**src/rtl/pipe_ctrl.sv**
```systemverilog
// Pipeline hazard controller: memory-wait FSM, load-use and branch flush/stall control.
// Optional stall-cycle performance counter enabled by PIPE_CTRL_PERF_EN.
module pipe_ctrl (
    input  logic        clk_i,
    input  logic        rstn_i,
    input  logic [4:0]  id_rs1_addr_i,
    input  logic [4:0]  id_rs2_addr_i,
    input  logic [4:0]  ex_rd_addr_i,
    input  logic        ex_write_rd_i,
    input  logic        ex_wb_use_mem_i,
    input  logic        ex_new_pc_en_i,
    input  logic        mem_req_i,
    input  logic        mem_gnt_i,
    input  logic        mem_rvalid_i,
    output logic        if_id_stall_o,
    output logic        if_id_flush_o,
    output logic        id_ex_stall_o,
    output logic        id_ex_flush_o,
    output logic        ex_mem_stall_o,
    output logic        mem_wb_flush_o,
    output logic [31:0] stall_cycles_o
);

    localparam int unsigned CNT_W = 32;

    typedef enum logic [1:0] {
        IDLE        = 2'd0,
        WAIT_GNT    = 2'd1,
        WAIT_RVALID = 2'd2
    } mem_state_e;

    mem_state_e state_q, state_d;
    logic       mem_stall;
    logic       load_use;

    always_ff @(posedge clk_i or negedge rstn_i) begin
        if (!rstn_i) begin
            state_q <= IDLE;
        end else begin
            state_q <= state_d;
        end
    end

    // Progress depends only on gnt/rvalid once a request has started.
    always_comb begin
        state_d   = state_q;
        mem_stall = 1'b0;
        case (state_q)
            IDLE: begin
                if (mem_req_i) begin
                    mem_stall = 1'b1;
                    state_d   = mem_gnt_i ? WAIT_RVALID : WAIT_GNT;
                end
            end
            WAIT_GNT: begin
                mem_stall = 1'b1;
                if (mem_gnt_i) begin
                    state_d = WAIT_RVALID;
                end
            end
            WAIT_RVALID: begin
                if (mem_rvalid_i) begin
                    state_d = IDLE;
                end else begin
                    mem_stall = 1'b1;
                end
            end
            default: begin
                state_d = IDLE;
            end
        endcase
    end

    // rs usage is not decoded, so a non-reading instruction may stall needlessly.
    assign load_use = ex_wb_use_mem_i & ex_write_rd_i & (ex_rd_addr_i != 5'd0) &
                      ((ex_rd_addr_i == id_rs1_addr_i) | (ex_rd_addr_i == id_rs2_addr_i));

    // Memory stall freezes everything upstream, so branch and load-use wait behind it.
    always_comb begin
        if_id_stall_o  = 1'b0;
        if_id_flush_o  = 1'b0;
        id_ex_stall_o  = 1'b0;
        id_ex_flush_o  = 1'b0;
        ex_mem_stall_o = 1'b0;
        mem_wb_flush_o = 1'b0;
        if (mem_stall) begin
            if_id_stall_o  = 1'b1;
            id_ex_stall_o  = 1'b1;
            ex_mem_stall_o = 1'b1;
            mem_wb_flush_o = 1'b1;
        end else if (ex_new_pc_en_i) begin
            if_id_flush_o = 1'b1;
            id_ex_flush_o = 1'b1;
        end else if (load_use) begin
            if_id_stall_o = 1'b1;
            id_ex_flush_o = 1'b1;
        end
    end

`ifdef PIPE_CTRL_PERF_EN
    logic [CNT_W-1:0] stall_cnt_q, stall_cnt_d;

    // Free-running wrap-around count of front-end stall cycles.
    always_comb begin
        stall_cnt_d = stall_cnt_q;
        if (if_id_stall_o) begin
            stall_cnt_d = stall_cnt_q + CNT_W'(1);
        end
    end

    always_ff @(posedge clk_i or negedge rstn_i) begin
        if (!rstn_i) begin
            stall_cnt_q <= '0;
        end else begin
            stall_cnt_q <= stall_cnt_d;
        end
    end

    assign stall_cycles_o = stall_cnt_q;
`else
    assign stall_cycles_o = CNT_W'(0);
`endif

endmodule

```
**config.mk**
```make
export PLATFORM = ihp-sg13g2
export DESIGN_NAME = pipe_ctrl
export DESIGN_NICKNAME = d
export VERILOG_FILES = /design/src/rtl/pipe_ctrl.sv
export SDC_FILE = /design/constraint.sdc
export NUM_CORES = 1
export LEC_CHECK = 0
export ABC_AREA = 1
export CORE_AREA = 18 18 81 84
export DETAILED_ROUTE_END_ITERATION = 10
export DIE_AREA = 0 0 99 102
export DONT_BUFFER_PORTS = 1
export GPL_ROUTABILITY_DRIVEN = 0
export GPL_TIMING_DRIVEN = 0
export PLACE_DENSITY = 0.39
export SKIP_CTS_REPAIR_TIMING = 1
export SYNTH_ARGS = -nofsm -noshare
export SYNTH_HDL_FRONTEND = slang
export SYNTH_SLANG_ARGS = --single-unit
```
**constraint.sdc**
```tcl
create_clock -name clk_i -period 0.9 [get_ports clk_i]
set_input_delay 0.18 -clock clk_i [delete_from_list [all_inputs] [get_ports clk_i]]
set_output_delay 0.18 -clock clk_i [all_outputs]
set_load 0.02 [all_outputs]
```
# After elaboration in Yosys (flattened, before gate mapping)
# Cells that the tools add are included.
# totals
elab_cells,31
regBits,2
inputBits,23
out_inout_bits,38
# classes
reduce_logical,3
bitwise,4
n_eq_ne,7
muxes,16
# op_table
operator,count
$eq A5 B5 Y1,2
$mux W1,10
$mux W2,4
$ne A2 B2 Y1 const B,3
$pmux W2 S3,1
$reduce_bool A5 Y1,1
$and A1 B1 Y1,3
$pmux W1 S3,1
$reduce_and A3 Y1,1
$eq A2 B1 Y1 const B,1
$eq A2 B2 Y1 const B,1
$logic_not A2 Y1,1
$or A1 B1 Y1,1

# Longest topological paths before layout
# Gate-level depths: netlist of the first run.
# depth
ltp_word,6
mapped_depth,7
mapped_depth_nobuf,7

# Worst setup path before layout of the first run
# Ideal clock, no wire load.
# synth_path
path_kind,register to output
from,register state_q[0]
to,output port id_ex_flush_o
slack_ns,-0.006
t_required_ns,0.720
arrival_ns,0.726
path_stages_with_launch,8
path_buffers,0
path_cell_list,dfrbpq_1 > inv_4 > nand3b_1 > nand2_2 > inv_2 > nor2_2 > inv_2 > nand2_1
# synth_between
elab_chain_len,3
elab_cells_between_ends,5
cone_classes,eq/ne (2); mux (2); reduce/logical (1)
# synth_rtl
element,line,text
from (decl),32,"mem_state_e state_q, state_d;"
from (signal assigned),40,state_q <= state_d;
$eq A2 B2 Y1 (tied with other cells),48,case (state_q)
$pmux W1 S3 (*),48,
$mux W1 (*),86,if (mem_stall) begin
to (decl),18,"output logic id_ex_flush_o,"
# Mark *: on every way between the ends. The rest lies on a longest branch, timed or not.

# Worst setup path after layout of the first run
# Same ends and word-level chain as after synthesis.

==> results.py, run 1 <==
metrics = {
    "cts": {
        "cts_sinks": 2,
        "cts-buffers-inserted": 3,
        "cts_root_buf": "buf_2",
        "clk_path_buf_depth": 2,
        "htree_num_levels": 1,
        "cts_tree": "built",
        "clk_latency_ps": 130,
        "path_clk_slew_ps": 20,
    },
    "routing": {
        "wl_metal3_um": 945,
        "ant_nets": 0,
        "vias": 408,
        "wl_metal2_um": 1290,
        "dr_wl_metal4_um": 0,
        "drc": 0,
        "first_pass_iters": 4,
        "wl_um": 2240,
        "viasPerCell": 3.43,
        "drt_iter0_drc": 10,
        "wl_per_cell_um": 18.8,
    },
    "floorplanning": {
        "chipWidth_um": 99,
        "fp.coreArea_um2": 4010,
        "dieArea_um2": 10100,
        "die_h_um": 102,
        "rows": 17,
        "ioPinCount": 61,
        "nWellTaps": 0,
        "start_util_pct": 19.7,
    },
    "grt": {
        "grt_pass1_wl_um": 3060,
        "first_global_vias": 432,
        "overflow": 0,
        "grt_max_degree": 6,
        "antenna_found_initial": 0,
        "gr-usage-all-layers_pct": 2.89,
    },
    "setup_path": {
        "cp_max_fo": 4,
        "reg2reg_from": "state_q[0]$_DFFE_PN0P_",
        "cp-start-kind": "flip-flop",
        "r2r_end": "state_q[1]$_DFFE_PN0P_",
        "crit_arrival_ps": 840,
        "critical_path_class": "reg2out",
        "slowest_delay_ps": 190,
        "worst_setup_path_end_kind": "primary output",
        "r2r_cells": 6,
        "reg2reg_slack_ps": 150,
        "worstPathCellList": "inv_4 -> nand3b_1 -> nand2_2 -> inv_4 -> nor2_2 -> inv_2 -> nand2_2",
        "crit_slowest_cell": "dfrbpq_2",
        "crit_required_ps": 720,
    },
    "synthesis": {
        "synth-xor-area-share_pct": 18.4,
        "synth_compound_area_share_pct": 6.44,
        "syn_avg_cell_area_um2": 9.63,
        "postSynthCellCount": 82,
        "yosysMostFrequentCell": "buf_1",
        "synth_top_area_share_pct": 31.3,
        "muxShareOfSynthArea_pct": 0,
        "yosys_warnings": 1,
        "synth_ff_type": "dfrbpq_1",
        "ys_top_cells_by_area": "buf_1 31%, xnor2_1 13%, dfrbpq_1 12%",
        "synth-seq-cells": 2,
        "synth_comb_area_leader": "buffers and inverters",
        "yosysSeqAreaShare_pct": 12.4,
        "ys_types": 18,
        "netlist_top_cells_count": "34 x buf_1, 10 x nand2_1, 7 x xnor2_1",
        "synth_top_cell_by_area": "buf_1",
        "syn-cell-area_um2": 789,
        "synth-simple-area-share_pct": 24.1,
    },
    "outcome": {
        "status": "finished with violations",
        "violations": "setup timing",
    },
    "sta": {
        "fin_crit_sh_pct": 114,
        "hold_viol": 0,
        "drv_fanout": 0,
        "clock_skew_ps": 0.501,
        "fmax_ghz": 0.976,
        "drv_slew": 0,
        "worstMarginPinSlew_ps": 176,
        "slew_headroom_pct": 93.0,
        "period_minus_slack_ps": 1020,
        "fin_setup_tns_ps": -326,
        "rsz0062_at_grt": "true",
        "fin_ws_ps": -125,
        "setup_violations": 5,
    },
    "placement": {
        "hpwl_um": 2110,
        "portBuffers": 0,
    },
    "worst_hold_path": {
        "hp-class": "in2async",
    },
    "finish": {
        "area_growth_pct": 36.6,
        "drive_gt1_share_pct": 11.8,
        "layout.nets": 144,
        "regMostFlops": "state_q",
        "diodes": 0,
        "largest_registers": "state_q x2",
        "largest_reg_flops": 2,
    },
    "power": {
        "p_total_uw": 741,
        "irDropWorstVdd_mv": 5.88,
        "cellLeakagePower_uw": 0.184,
        "power_density_nw_per_um2": 688,
    },
    "job": {
        "maxCapViolCount": 0,
    },
}
## layout by cell type, fill, tap and decap left out
cell type	instances
nor2_2	1
dfrbpq_2	2
inv_4	3
nand3b_1	1
xnor2_1	7
tielo	32
nand2_2	3
xor2_1	3
nand3_1	3
a21oi_1	1
nor2_1	5
inv_1	2
buf_2	3
inv_2	2
nor3_1	1
o21ai_1	3
buf_1	37
nand2_1	9
a221oi_1	1
## cell type report
class	instances	area, um^2
Timing Repair Buffer	3	21.8
Inverter	7	58.1
Clock buffer	3	27.2
Multi-Input combinational cell	38	390
Sequential cell	2	102
Tie cell	32	232
Buffer	34	247
Fill cell	291	2930
## cells by family after synthesis
| family | Yosys count |
|---|---|
| xor gates and xnor gates | 10 |
| other | 1 |
| AOI/OAI and AO/OA | 5 |
| buffers and inverters | 41 |
| and+or+nand+nor | 23 |
| DFF | 2 |
## worst max-delay path, delay by kind of cell, from the launching register on
kind                   cells  cell delay, ps
buffers and inverters      3             130
DFF                        1             190
and+or+nand+nor            4             400
## worst max-delay path by stage
| stage | slack (ps) | start | end |
|---|---|---|---|
| 3_3_place_gp | -80 | state_q[0]$_DFFE_PN0P_ | id_ex_flush_o |
| 6_report | -120 | state_q[0]$_DFFE_PN0P_ | id_ex_flush_o |
| 4_1_cts | -230 | state_q[0]$_DFFE_PN0P_ | id_ex_flush_o |
| 5_1_grt | -190 | state_q[0]$_DFFE_PN0P_ | id_ex_flush_o |
| 3_5_place_dp | -80 | state_q[0]$_DFFE_PN0P_ | id_ex_flush_o |
| 2_1_floorplan | 10 | state_q[0]$_DFFE_PN0P_ | id_ex_flush_o |
## routing by layer
layer	GRT usage, %	share of wire, %
Metal3	4.83	42
Metal5	0	0
Metal4	0	0
Metal2	6.91	58
## report_power, final
| group | total, uW | switching, uW | internal, uW |
|---|---|---|---|
| sequential | 207 | 24.1 | 182 |
| clock | 94.4 | 29.8 | 64.5 |
| combinational | 440 | 297 | 143 |
| total | 741 | 351 | 390 |
## through the flow
step	util [%]	cells	setup WS, ps	instance area, um^2	hold slack (ps)
2_1_floorplan	-	113	11.1	1020	277
3_3_place_gp	25.4	113	-76.0	1020	278
3_5_place_dp	25.4	113	-80.0	1020	278
4_1_cts	26.1	116	-226	1050	143
5_1_grt	26.9	119	-192	1080	133
6_report	26.9	119	-125	1080	148
(Power assumes the default switching activity.)
==> inputs of run 2 (changes only) <==
--- a/config.mk
+++ b/config.mk
@@ -7,6 +7,7 @@
 export LEC_CHECK = 0
 export ABC_AREA = 1
 export CORE_AREA = 18 18 81 84
+export CTS_BUF_LIST = sg13g2_buf_8 sg13g2_buf_16
 export DETAILED_ROUTE_END_ITERATION = 10
 export DIE_AREA = 0 0 99 102
 export DONT_BUFFER_PORTS = 1
==> results.py, run 2 (same netlist as run 1, synthesis figures left out) <==
metrics = {
    "cts": {
        "clk_latency_ps": 110,
        "cts_tree": "built",
        "clk_path_buf_depth": 2,
        "cts_root_buf": "buf_8",
        "htree_num_levels": 1,
        "path_clk_slew_ps": 20,
        "cts-buffers-inserted": 3,
        "cts_sinks": 2,
    },
    "setup_path": {
        "crit_slowest_cell": "dfrbpq_2",
        "critical-path-top-delay-family": "simple AND/OR/NAND/NOR gates",
        "worst_setup_path_end_kind": "primary output",
        "cp-startpoint": "state_q[0]$_DFFE_PN0P_",
        "cp_max_fo": 4,
        "path_buf_inv": 3,
        "crit_arrival_ps": 830,
        "worstPathCellList": "inv_4 -> nand3b_1 -> nand2_2 -> inv_4 -> nor2_2 -> inv_2 -> nand2_2",
        "slowest_delay_ps": 190,
        "crit_required_ps": 720,
        "cp-start-kind": "flip-flop",
        "reg2reg_from": "state_q[0]$_DFFE_PN0P_",
        "critical_path_class": "reg2out",
    },
    "outcome": {
        "status": "finished with violations",
        "violations": "setup timing",
    },
    "routing": {
        "drc": 0,
        "viasPerCell": 3.43,
        "first_pass_iters": 4,
        "wl_per_cell_um": 18.7,
        "wl_um": 2230,
        "ant_nets": 0,
        "vias": 408,
        "drt_iter0_drc": 10,
    },
    "sta": {
        "setup_violations": 4,
        "whs_ps": 161,
        "clock_skew_ps": 0.303,
        "fin_setup_tns_ps": -250,
        "rsz0062_at_grt": "true",
        "worstMarginPinSlew_ps": 176,
        "fin_crit_sh_pct": 112,
        "hold_viol": 0,
        "fin_ws_ps": -109,
        "slew_headroom_pct": 93.0,
        "drv_slew": 0,
        "drv_fanout": 0,
        "fmax_ghz": 0.991,
        "period_minus_slack_ps": 1010,
    },
    "floorplanning": {
        "ioPinCount": 61,
        "rows": 17,
        "chipWidth_um": 99,
        "start_util_pct": 19.7,
        "nWellTaps": 0,
        "die_h_um": 102,
        "fp.coreArea_um2": 4010,
        "dieArea_um2": 10100,
    },
    "power": {
        "power_density_nw_per_um2": 837,
        "irDropWorstVdd_mv": 5.88,
        "cellLeakagePower_uw": 0.183,
        "p_total_uw": 939,
    },
    "finish": {
        "area_growth_pct": 42.1,
        "seq_area_um2": 102,
        "final_common_cell": "buf_1",
        "final_cell_mix": "37 x buf_1, 32 x tielo, 9 x nand2_1",
        "layout.nets": 144,
        "num-fill-cells": 286,
        "finalInstanceArea_um2": 1120,
        "multi_input_area_um2": 390,
        "diodes": 0,
        "drive_gt1_share_pct": 11.8,
        "largest_registers": "state_q x2",
        "largest_reg_flops": 2,
        "regMostFlops": "state_q",
    },
    "grt": {
        "gr-usage-all-layers_pct": 2.89,
        "grt_max_degree": 6,
        "antenna_found_initial": 0,
        "grt_pass1_wl_um": 3060,
        "first_global_vias": 432,
        "overflow": 0,
    },
    "placement": {
        "dpl_cell_area_um2": 1020,
        "detailedPlace.worstSlack_ps": -80.0,
        "portBuffers": 0,
        "hpwl_um": 2110,
    },
    "job": {
        "maxCapViolCount": 0,
    },
    "worst_hold_path": {
        "hp-class": "in2async",
    },
}
-- run 2: cell types whose count changed in the layout (fill, tap and decap cells not counted) --
cell   change
buf_8      +3
buf_2      -3
-- run 2: final timing paths --
kind,endpoint,slack (ps),cells after the start
min reg2reg,state_q[0]$_DFFE_PN0P_,320,2
min,state_q[0]$_DFFE_PN0P_,160,0
max reg2reg,state_q[1]$_DFFE_PN0P_,160,6
max in group asynchronous,state_q[1]$_DFFE_PN0P_,720,0
min in group clk_i,state_q[0]$_DFFE_PN0P_,230,3
max,id_ex_flush_o,-110,7
-- run 2: stage by stage --
| step | std cells | utilization (%) |
|---|---|---|
| after floorplan | 113 | - |
| after global placement | 113 | 25.4 |
| after detailed placement | 113 | 25.4 |
| after CTS | 116 | 27.1 |
| after global routing | 119 | 28.0 |
| final | 119 | 28.0 |
-- run 2: worst register-to-register path: cells and delay by family, from the launching register on --
family | cells | stage delay (ps)
and+or+nand+nor | 2 | 100
AOI/OAI and AO/OA | 2 | 200
buffers and inverters | 2 | 110
DFF | 1 | 190
-- run 2: final cells by class --
cell class              instances  share of cell area [%]
multi-input cells              38                    34.8
repair buffers                  3                    1.94
clock buffers                   3                    6.31
flip-flops and latches          2                    9.06
plain buffers                  34                    22.0
inverters                       7                    5.18
tie cells                      32                    20.7
-- run 2: power by group --
| group | internal [uW] | switching, uW | total (uW) |
|---|---|---|---|
| logic | 143 | 297 | 440 |
| clock network | 243 | 48.5 | 292 |
| registers | 183 | 24.1 | 207 |
| total | 569 | 369 | 939 |
-- run 2: per-layer routing --
layer | GRT usage, % | routed length (um)
Metal5 | 0 | 0
Metal4 | 0 | 0
Metal3 | 4.83 | 943
Metal2 | 6.91 | 1290
==> inputs of run 3 (changes only) <==
--- a/config.mk
+++ b/config.mk
@@ -13,7 +13,7 @@
 export DONT_BUFFER_PORTS = 1
 export GPL_ROUTABILITY_DRIVEN = 0
 export GPL_TIMING_DRIVEN = 0
-export PLACE_DENSITY = 0.39
+export PLACE_DENSITY = 0.4
 export SKIP_CTS_REPAIR_TIMING = 1
 export SYNTH_ARGS = -nofsm -noshare
 export SYNTH_HDL_FRONTEND = slang
==> constraint.sdc (replaced) <==
create_clock -name clk_i -period 0.8 [get_ports clk_i]
set_input_delay 0.16 -clock clk_i [delete_from_list [all_inputs] [get_ports clk_i]]
set_output_delay 0.16 -clock clk_i [all_outputs]
set_load 0.02 [all_outputs]
==> results.py, run 3 (same netlist as run 1, synthesis figures left out) <==
metrics = {
    "floorplanning": {
        "die_h_um": 102,
        "start_util_pct": 19.7,
        "dieArea_um2": 10100,
        "fp.coreArea_um2": 4010,
        "nWellTaps": 0,
        "rows": 17,
        "chipWidth_um": 99,
        "ioPinCount": 61,
    },
    "grt": {
        "grt_pass1_wl_um": 3150,
        "first_global_vias": 434,
        "antenna_found_initial": 0,
        "gr-usage-all-layers_pct": 2.92,
        "overflow": 0,
        "grt_max_degree": 6,
    },
    "sta": {
        "hold_viol": 0,
        "rsz0062_at_grt": "true",
        "clock_skew_ps": 2.20,
        "fmax_ghz": 1.03,
        "whs_ps": 139,
        "drv_slew": 0,
        "fin_crit_sh_pct": 122,
        "worstMarginPinSlew_ps": 170,
        "fin_ws_ps": -174,
        "slew_headroom_pct": 93.2,
        "drv_fanout": 0,
        "period_minus_slack_ps": 974,
        "setup_violations": 5,
    },
    "job": {
        "maxCapViolCount": 0,
    },
    "placement": {
        "portBuffers": 0,
        "dpl.cell_count": 113,
        "detailedPlace.worstSlack_ps": -122,
        "hpwl_um": 2120,
    },
    "routing": {
        "top_layer": "Metal3",
        "drt_iter0_drc": 22,
        "vias": 427,
        "wl_um": 2320,
        "drc": 0,
        "first_pass_iters": 2,
        "wl_metal2_um": 1370,
        "wl_per_cell_um": 18.9,
        "viasPerCell": 3.47,
        "dr_wl_metal4_um": 0,
        "wl_metal3_um": 955,
        "ant_nets": 0,
    },
    "finish": {
        "fin_cells": 123,
        "layout.nets": 147,
        "final_common_cell": "buf_1",
        "drive_gt1_share_pct": 13.8,
        "diodes": 0,
        "final_cell_mix": "39 x buf_1, 32 x tielo, 7 x xnor2_1, 7 x nand2_1",
        "largest_registers": "state_q x2",
        "num-fill-cells": 303,
        "largest_reg_flops": 2,
        "utilization_pct": 28.9,
        "area_growth_pct": 46.7,
        "regMostFlops": "state_q",
    },
    "cts": {
        "clk_path_buf_depth": 2,
        "cts_sinks": 2,
        "cts_root_buf": "buf_8",
        "cts-buffers-inserted": 3,
        "clk_latency_ps": 120,
        "path_clk_slew_ps": 20,
        "htree_num_levels": 1,
        "cts_tree": "built",
    },
    "power": {
        "seqPwrFrac_pct": 20.8,
        "cellLeakagePower_uw": 0.178,
        "power_density_nw_per_um2": 966,
        "switching_share_pct": 40.0,
        "irDropWorstVdd_mv": 7.14,
        "pwr-share-clk_pct": 30.4,
        "intPower_uw": 671,
        "switchingPower_uw": 447,
        "p_comb_share_pct": 48.8,
        "p_total_uw": 1120,
    },
    "setup_path": {
        "reg2reg_from": "state_q[0]$_DFFE_PN0P_",
        "crit_arrival_ps": 810,
        "cp-start-kind": "flip-flop",
        "cp_max_fo": 4,
        "worst_setup_path_end_kind": "primary output",
        "critical_path_class": "reg2out",
        "cp-startpoint": "state_q[0]$_DFFE_PN0P_",
        "crit_required_ps": 640,
    },
    "worst_hold_path": {
        "hp-class": "in2async",
    },
    "outcome": {
        "status": "finished with violations",
        "violations": "setup timing",
    },
}
==> run 3: final timing paths <==
check / slack (ps) / depth (start not counted) / endpoint
min in group clk_i: 210 / 3 / state_q[0]$_DFFE_PN0P_
max in group asynchronous: 640 / 0 / state_q[0]$_DFFE_PN0P_
min: 140 / 0 / state_q[1]$_DFFE_PN0P_
min reg2reg: 350 / 3 / state_q[0]$_DFFE_PN0P_
max: -170 / 6 / id_ex_flush_o
max reg2reg: 0 / 6 / state_q[0]$_DFFE_PN0P_
==> run 3: cell type report <==
type                            instances  area, um^2  share of cell area, %
Buffer                                 34         249                   21.5
Clock buffer                            3        70.8                   6.11
Clock inverter                          1        5.44                  0.470
Inverter                                7        58.1                   5.02
Multi-Input combinational cell         38         397                   34.3
Sequential cell                         2         102                   8.78
Tie cell                               32         232                   20.1
Timing Repair Buffer                    6        43.5                   3.76
==> run 3: metal layers <==
metal / GRT usage, % / up-vias
Metal4: 0 / 0
Metal3: 4.61 / 0
Metal2: 7.33 / 157
Metal5: 0 / -
Metal1: - / 270
==> run 3: power by group through the flow <==
stage	sequential, uW	clock (uW)	combinational [uW]
4_1_cts	223	345	467
5_1_grt	234	357	605
6_report	232	340	545
3_5_place_dp	224	0	466
3_3_place_gp	224	0	467
2_1_floorplan	221	0	413
==> run 3: critical path: stages (launching register included) <==
cell      delay (ps)
dfrbpq_2         180
o21ai_1          160
nand2_2          110
inv_4             60
nor2_2            70
inv_2             30
nand2_2           80
==> run 3: per-stage QoR <==
step / setup TNS [ps] / cell area [um^2]
6_report: -535 / 1160
5_1_grt: -918 / 1160
4_1_cts: -875 / 1100
3_5_place_dp: -248 / 1020
3_3_place_gp: -234 / 1020
2_1_floorplan: -49.4 / 1020
